[config.mk]
export PLATFORM = asap7
export DESIGN_NAME = serial_adder
export DESIGN_NICKNAME = d
export VERILOG_FILES = /design/src/rtl/serial_adder_pkg.sv /design/src/rtl/fa_cell.sv /design/src/rtl/serial_adder.sv
export SDC_FILE = /design/constraint.sdc
export NUM_CORES = 1
export LEC_CHECK = 0
export BUFFER_PORTS_ARGS = -buffer_cell BUFx2_ASAP7_75t_R
export CELL_PAD_IN_SITES_DETAIL_PLACEMENT = 0
export CELL_PAD_IN_SITES_GLOBAL_PLACEMENT = 2
export CORE_MARGIN = 1
export CORE_UTILIZATION = 38
export CORNER = BC
export DETAILED_ROUTE_END_ITERATION = 16
export MAX_ROUTING_LAYER = M5
export PLACE_DENSITY = 0.83
export SETUP_SLACK_MARGIN = 30.0
export SYNTH_ARGS = -nofsm -noshare
export SYNTH_HDL_FRONTEND = slang
export SYNTH_SLANG_ARGS = --single-unit
[constraint.sdc]
# times in ps, capacitances in fF
create_clock -name clk -period 240 [get_ports clk]
set_clock_uncertainty 20 [all_clocks]
set_input_delay 36 -clock clk [delete_from_list [all_inputs] [get_ports clk]]
set_output_delay 36 -clock clk [all_outputs]
set_load 5 [all_outputs]
[src/rtl/serial_adder_pkg.sv]
// Shared types and helpers for the bit-serial adder.
package serial_adder_pkg;

  typedef enum logic [1:0] {
    IDLE,
    SHIFT,
    DONE
  } state_t;

  function automatic int unsigned cnt_width(input int unsigned w);
    int unsigned cw;
    cw = $clog2(w);
    return (cw < 1) ? 1 : cw;
  endfunction

endpackage

[src/rtl/fa_cell.sv]
// Combinational 1-bit full adder.
module fa_cell (
  input  logic a,
  input  logic b,
  input  logic ci,
  output logic s,
  output logic co
);

  always_comb begin
    s  = a ^ b ^ ci;
    co = (a & b) | (ci & (a ^ b));
  end

endmodule

[src/rtl/serial_adder.sv]
// Bit-serial WIDTH-bit adder, LSB first, through one fa_cell.
// Optional signed-overflow output enabled by defining SERIAL_ADDER_OVF_EN.
module serial_adder
  import serial_adder_pkg::*;
#(
  parameter int unsigned WIDTH = 8
) (
  input  logic             clk,
  input  logic             rst_n,
  input  logic             start_valid,
  output logic             start_ready,
  input  logic [WIDTH-1:0] a,
  input  logic [WIDTH-1:0] b,
  input  logic             cin,
  output logic             busy,
  output logic             done_valid,
  input  logic             done_ready,
  output logic [WIDTH-1:0] sum,
  output logic             cout
`ifdef SERIAL_ADDER_OVF_EN
  ,
  output logic             ovf
`endif
);

  localparam int unsigned    CW   = cnt_width(WIDTH);
  localparam logic [CW-1:0]  LAST = CW'(WIDTH - 1);

  state_t           state, state_nxt;
  logic [WIDTH-1:0] a_sh, b_sh, sum_sh, sum_q, sum_nxt;
  logic [CW-1:0]    cnt;
  logic             carry, cout_q;
  logic             s, c;
  logic             accept, last;

  fa_cell u_fa (
    .a  (a_sh[0]),
    .b  (b_sh[0]),
    .ci (carry),
    .s  (s),
    .co (c)
  );

  // A 1-bit sum register has no upper bits to shift down.
  if (WIDTH == 1) begin : g_w1
    always_comb sum_nxt = s;
  end else begin : g_wn
    always_comb sum_nxt = {s, sum_sh[WIDTH-1:1]};
  end

  assign accept = start_valid && start_ready;
  assign last   = (state == SHIFT) && (cnt == LAST);

  always_ff @(posedge clk or negedge rst_n) begin
    if (!rst_n) state <= IDLE;
    else        state <= state_nxt;
  end

  always_comb begin
    state_nxt   = state;
    start_ready = 1'b0;
    busy        = 1'b0;
    done_valid  = 1'b0;
    case (state)
      IDLE: begin
        start_ready = 1'b1;
        if (start_valid) state_nxt = SHIFT;
      end
      SHIFT: begin
        busy = 1'b1;
        if (cnt == LAST) state_nxt = DONE;
      end
      DONE: begin
        done_valid  = 1'b1;
        start_ready = done_ready;
        if (done_ready) state_nxt = start_valid ? SHIFT : IDLE;
      end
      default: state_nxt = IDLE;
    endcase
  end

`ifdef SERIAL_ADDER_OVF_EN
  logic cmsb_q;
`endif

  // sum/cout come from dedicated result registers so they hold the last
  // result while the shift registers are reused for the next operation.
  always_ff @(posedge clk or negedge rst_n) begin
    if (!rst_n) begin
      a_sh   <= '0;
      b_sh   <= '0;
      sum_sh <= '0;
      sum_q  <= '0;
      carry  <= 1'b0;
      cout_q <= 1'b0;
      cnt    <= '0;
`ifdef SERIAL_ADDER_OVF_EN
      cmsb_q <= 1'b0;
`endif
    end else if (accept) begin
      a_sh  <= a;
      b_sh  <= b;
      carry <= cin;
      cnt   <= '0;
    end else if (state == SHIFT) begin
      sum_sh <= sum_nxt;
      a_sh   <= a_sh >> 1;
      b_sh   <= b_sh >> 1;
      carry  <= c;
      cnt    <= cnt + CW'(1);
      if (last) begin
        sum_q  <= sum_nxt;
        cout_q <= c;
`ifdef SERIAL_ADDER_OVF_EN
        cmsb_q <= carry;
`endif
      end
    end
  end

  assign sum  = sum_q;
  assign cout = cout_q;
`ifdef SERIAL_ADDER_OVF_EN
  assign ovf  = cmsb_q ^ cout_q;
`endif

endmodule

Word-level counts from Yosys, hierarchy flattened
Index checks and enable logic that the tools add are counted.
{"block": "totals", "reg_bits": 39, "output_inout_bits": 12, "elab_cells": 44}
{"block": "op_classes", "addsub": 1, "n_eq_ne": 6, "n_mux": 16, "bitwise_logic": 6, "reduce_logical": 7}
{"op": "$mux 8", "count": 4}
{"op": "$mux 2", "count": 3}
{"op": "$mux 3", "count": 2}
{"op": "$ne 2x2->1 const B", "count": 3}
{"op": "$pmux 2 s3", "count": 1}
{"op": "$reduce_and 3->1", "count": 2}
{"op": "$mux 1", "count": 5}
{"op": "$add 3x1->3 const B", "count": 1}
{"op": "$eq 3x3->1 const B", "count": 1}
{"op": "$and 1x1->1", "count": 2}
{"op": "$eq 2x1->1 const B", "count": 1}
{"op": "$eq 2x2->1 const B", "count": 1}
{"op": "$logic_and 1x1->1", "count": 2}
{"op": "$logic_not 2->1", "count": 1}
{"op": "$pmux 1 s2", "count": 1}
{"op": "$reduce_and 2->1", "count": 1}
{"op": "$reduce_bool 2->1", "count": 1}
{"op": "$xor 1x1->1", "count": 2}
{"op": "$not 1->1", "count": 1}
{"op": "$or 1x1->1", "count": 1}

Logic depth before layout (Yosys ltp)
{"block": "depth", "ltp_word": 5, "ltp_mapped": 5}

Cells and area by module
Synthesis repeated with hierarchy kept, for this count alone.
{"block": "unflattened", "hier_cells": 204, "hier_area_um2": 31.216}
{"module": "serial_adder", "n_inst": 1, "cells_each": 201, "area_per_inst_um2": 30.866, "seq_area_each_um2": 14.405}
{"module": "fa_cell", "n_inst": 1, "cells_each": 3, "area_per_inst_um2": 0.350, "seq_area_each_um2": 0.000}

Worst setup path after synthesis
Ideal clock, no wire load.
{"block": "synth_timing", "path_kind": "reg-to-reg", "from": "reg state[0]", "to": "reg carry", "setup_time_ps": 14.6, "arrival_ps": 142.5, "required_time_ps": 205.4, "slack_ps": 62.9, "stages_incl_launch_ff": 5, "n_path_buf": 1, "synth_period_minus_slack_ps": 177.1, "path_cell_list": "DFFASRHQNx1 -> OA211x2 -> AOI21x1 -> BUFx6f -> AO21x2"}
{"block": "synth_between", "elab_chain_len": 4, "elab_cells_between_ends": 7}
{"item": "start, declared", "line": "serial_adder.sv:29", "source": "state_t state, state_nxt;"}
{"item": "start signal, assigned", "line": "serial_adder.sv:56", "source": "else state <= state_nxt;"}
{"item": "$eq 2x2->1 / $logic_not 2->1 (equally long branches)", "line": "serial_adder.sv:64", "source": "case (state)"}
{"item": "$pmux 1 s2", "line": "serial_adder.sv:64"}
{"item": "$logic_and 1x1->1", "line": "serial_adder.sv:51", "source": "assign accept = start_valid && start_ready;"}
{"item": "$mux 1 / $reduce_bool 2->1 (equally long branches)"}
{"item": "end signal, assigned", "line": "serial_adder.sv:103", "source": "carry <= cin;"}
{"item": "end, declared", "line": "serial_adder.sv:32", "source": "logic carry, cout_q;"}
Parallel ways exist; a longest one is shown, timed or not.
A chain may end at the register's enable or synchronous reset.

Worst setup path in the final report
{"block": "layout_timing", "from": "reg state[1]", "to": "out start_ready"}
{"block": "layout_between", "elab_chain_len": 2, "elab_cells_between_ends": 3}
{"item": "$eq 2x2->1 / $logic_not 2->1 (equally long branches)", "line": "serial_adder.sv:64"}
{"item": "$pmux 1 s2 *", "line": "serial_adder.sv:64"}
{"item": "end, declared", "line": "serial_adder.sv:11", "source": "output logic start_ready,"}
Every way passes the cells marked *; elsewhere a longest branch is shown, timed or not.

==> flow_summary_export.csv <==
group,metric,value,unit
run_status,status,"completed",
grt,grt_pass1_vias,1926,
cells_and_area,antenna_cells,0,
synthesis,yosysWarnings,1,
synthesis,yosysTopAreaCell,"DFFASRHQNx1",
timing,worstMarginPinSlew,131,ps
worst_setup_path,reg2reg_depth,5,
synthesis,ys_ff_latch,38,
worst_setup_path,arrival,150,ps
place,dpl.hpwl,348,µm
worst_setup_path,cp.required,184,ps
worst_setup_path,crit_path_end_kind,"output pin",
detailed_routing,via_per_inst,5.83,
cells_and_area,final_cells,341,
cells_and_area,drive_above_1_share,0.402,
place,io_buffers,32,
timing,setup_viol_count_final,0,
synthesis,synth_flop_cell,"DFFASRHQNx1",
cells_and_area,fin_nets,302,
power_and_ir_drop,vdd_drop_max,7.52,mV
synthesis,synthTopCellsByArea,"DFFASRHQNx1 53%, INVx1 6.8%, OA21x2 6.8%, AO32x1 6.5%, OR5x1 3.9%",
detailed_routing,detail_route.first_pass.iterations,3,
cts,clk_latency,39,ps
cts,clk_pin_slew,28,ps
min_path,hold_class,"in -> async",
detailed_routing,dr_total_vias,1988,
detailed_routing,drt-initial-drc-count,54,
worst_setup_path,start_kind,"flip-flop",
synthesis,syn-mean-instance-area,0.149,µm²
power_and_ir_drop,total_power,1350,µW
grt,track_usage,0.0822,
synthesis,synthTopCellsByCount,"42 x INVx1, 38 x DFFASRHQNx1, 18 x OA21x2",
flow_run,cap_violations,0,
synthesis,synthesis.instances,181,
power_and_ir_drop,power_density,37900,mW/mm²
timing,setup_tns,0,ps
grt,grt_pass1_wl,888,µm
cts,clockRootBuffer,"BUFx2",
cells_and_area,syn2layout_area_growth,32.1,%
die,io_pins,33,
synthesis,ys_seq_area_frac,0.535,
cts,cts_tree,"done",
place,dp_cells,303,
timing,slew_headroom,0.591,
place,place.gp.congestion,0.529,
cts,cts_max_level,2,
die,die_x,10.4,µm
die,start_util,0.397,
timing,slew_violations,0,
cts,numCtsBuffers,5,
timing,hold_viol,0,
detailed_routing,ant_nets,0,
synthesis,yosysTopAreaCellShare,0.535,
grt,grt_max_degree,39,
worst_setup_path,worstSetupPathType,"reg -> out",
detailed_routing,route.detailed.drc,0,
die,die_h,10.4,µm
detailed_routing,wl,531,µm
die,num_rows,30,
timing,rsz0062_at_grt,"yes",
worst_setup_path,worstPathMaxFanout,2,
timing,fin_crit,206,ps
cells_and_area,num-fill-cells,405,
die,coreArea,67.8,µm²
timing,max_freq,4.85,GHz
synthesis,async_flop_share,1.00,
grt,grt_overflow,0,
cts,clock_path_buffers,2,
synthesis,synth_cell_types,22,
detailed_routing,wl_per_cell,1.56,µm
power_and_ir_drop,p_leak,0.0165,µW
timing,fin_crit_sh,0.858,
synthesis,synth_area,26.9,µm²
synthesis,post-synth-top-count-cell,"INVx1",
cts,cts_num_sinks,38,
die,dieArea,109,µm²
cells by family (layout without fill, tap and decap cells):
group                      count (synthesis)  after routing  share of synthesized area
AOI/OAI and AO/OA                         59             59                      0.242
buffers and inverters                     57            120                      0.120
DFF                                       38             38                      0.535
and+or+nand+nor                           25             25                     0.0947
adders and majority gates                  1              1                    0.00758
other                                      1             38                    0.00162
registers in the layout, indices dropped and copies added, names as in the netlist:
register and cells:
state 2, carry 1, sum_sh 7, b_sh 8, sum 8, a_sh 8
cnt 3, cout 1
per-layer routing:
layer	routed length, µm	vias up	track usage
M3	237	95	0.117
M6	0	0	-
M1	-	778	-
M5	22	0	0.0223
M2	236	1090	0.153
M4	34	25	0.0185
M7	0	-	-
area by class of cell:
class	count	area, µm²	share of cell area
clock buffer	7	0.831	0.0233
clock inverter	1	0.0729	0.00205
inverter	42	1.85	0.0520
multi-input combinational	85	9.33	0.262
sequential	38	14.4	0.405
tap	60	1.75	0.0491
tie	38	1.66	0.0467
timing repair buffer	70	5.70	0.160
worst paths after layout:
kind / from / to / slack, ps
max reg2reg: state[0] / b_sh[4] / 34
max: state[1] / start_ready / 34
min: rst_n / sum_sh[4] / 3
min in group clk: done_ready / state[1] / 5
max in group asynchronous: rst_n / a_sh[7] / 165
min reg2reg: a_sh[5] / a_sh[5] / 29
through the flow:
step | hold slack [ps] | area, µm² | setup slack, ps | utilization
3_3_place_gp | 27.9 | 32.0 | 52.8 | 0.471
2_1_floorplan | -0.903 | 28.6 | 62.9 | -
6_report | 3.13 | 35.6 | 34.0 | 0.525
3_5_place_dp | 27.8 | 32.0 | 50.2 | 0.471
4_1_cts | 3.44 | 35.3 | 29.5 | 0.521
5_1_grt | 3.50 | 35.6 | 29.1 | 0.525
worst max-delay path: stages (launching register included):
cell,delay (ps)
DFFASRHQNx1,49
BUFx3,18
BUFx6f,12
OA21x2,17
BUFx6f,14
timing repair:
item / CTS / global route
setup endpoints to repair: 3 / 3
pin swaps: 0 / 1
hold buffers: 21 / 0
setup buffers: 6 / 2
gates resized for setup: 13 / 5
hold endpoints to repair: 51 / 0
gates cloned: 1 / 0
layout by cell type, fill, tap and decap left out, types with 2 or more instances in the layout:
cell         count
AO21x2          10
BUFx6f           5
OA21x2          18
AND3x1           2
BUFx12           2
TIEHIx1         38
OR5x1            9
INVx1           41
DFFASRHQNx1     38
OR3x1            9
AO21x1          10
BUFx2           56
AOI211x1         2
AO32x1          15
BUFx3           13
power by group:
| part | total, µW | internal [µW] | switching [µW] |
|---|---|---|---|
| Clock | 168 | 86.7 | 81.8 |
| Sequential | 441 | 400 | 41.1 |
| Combinational | 739 | 367 | 373 |
| Total | 1350 | 854 | 495 |
No activity file was read; power rests on OpenSTA's default activity.
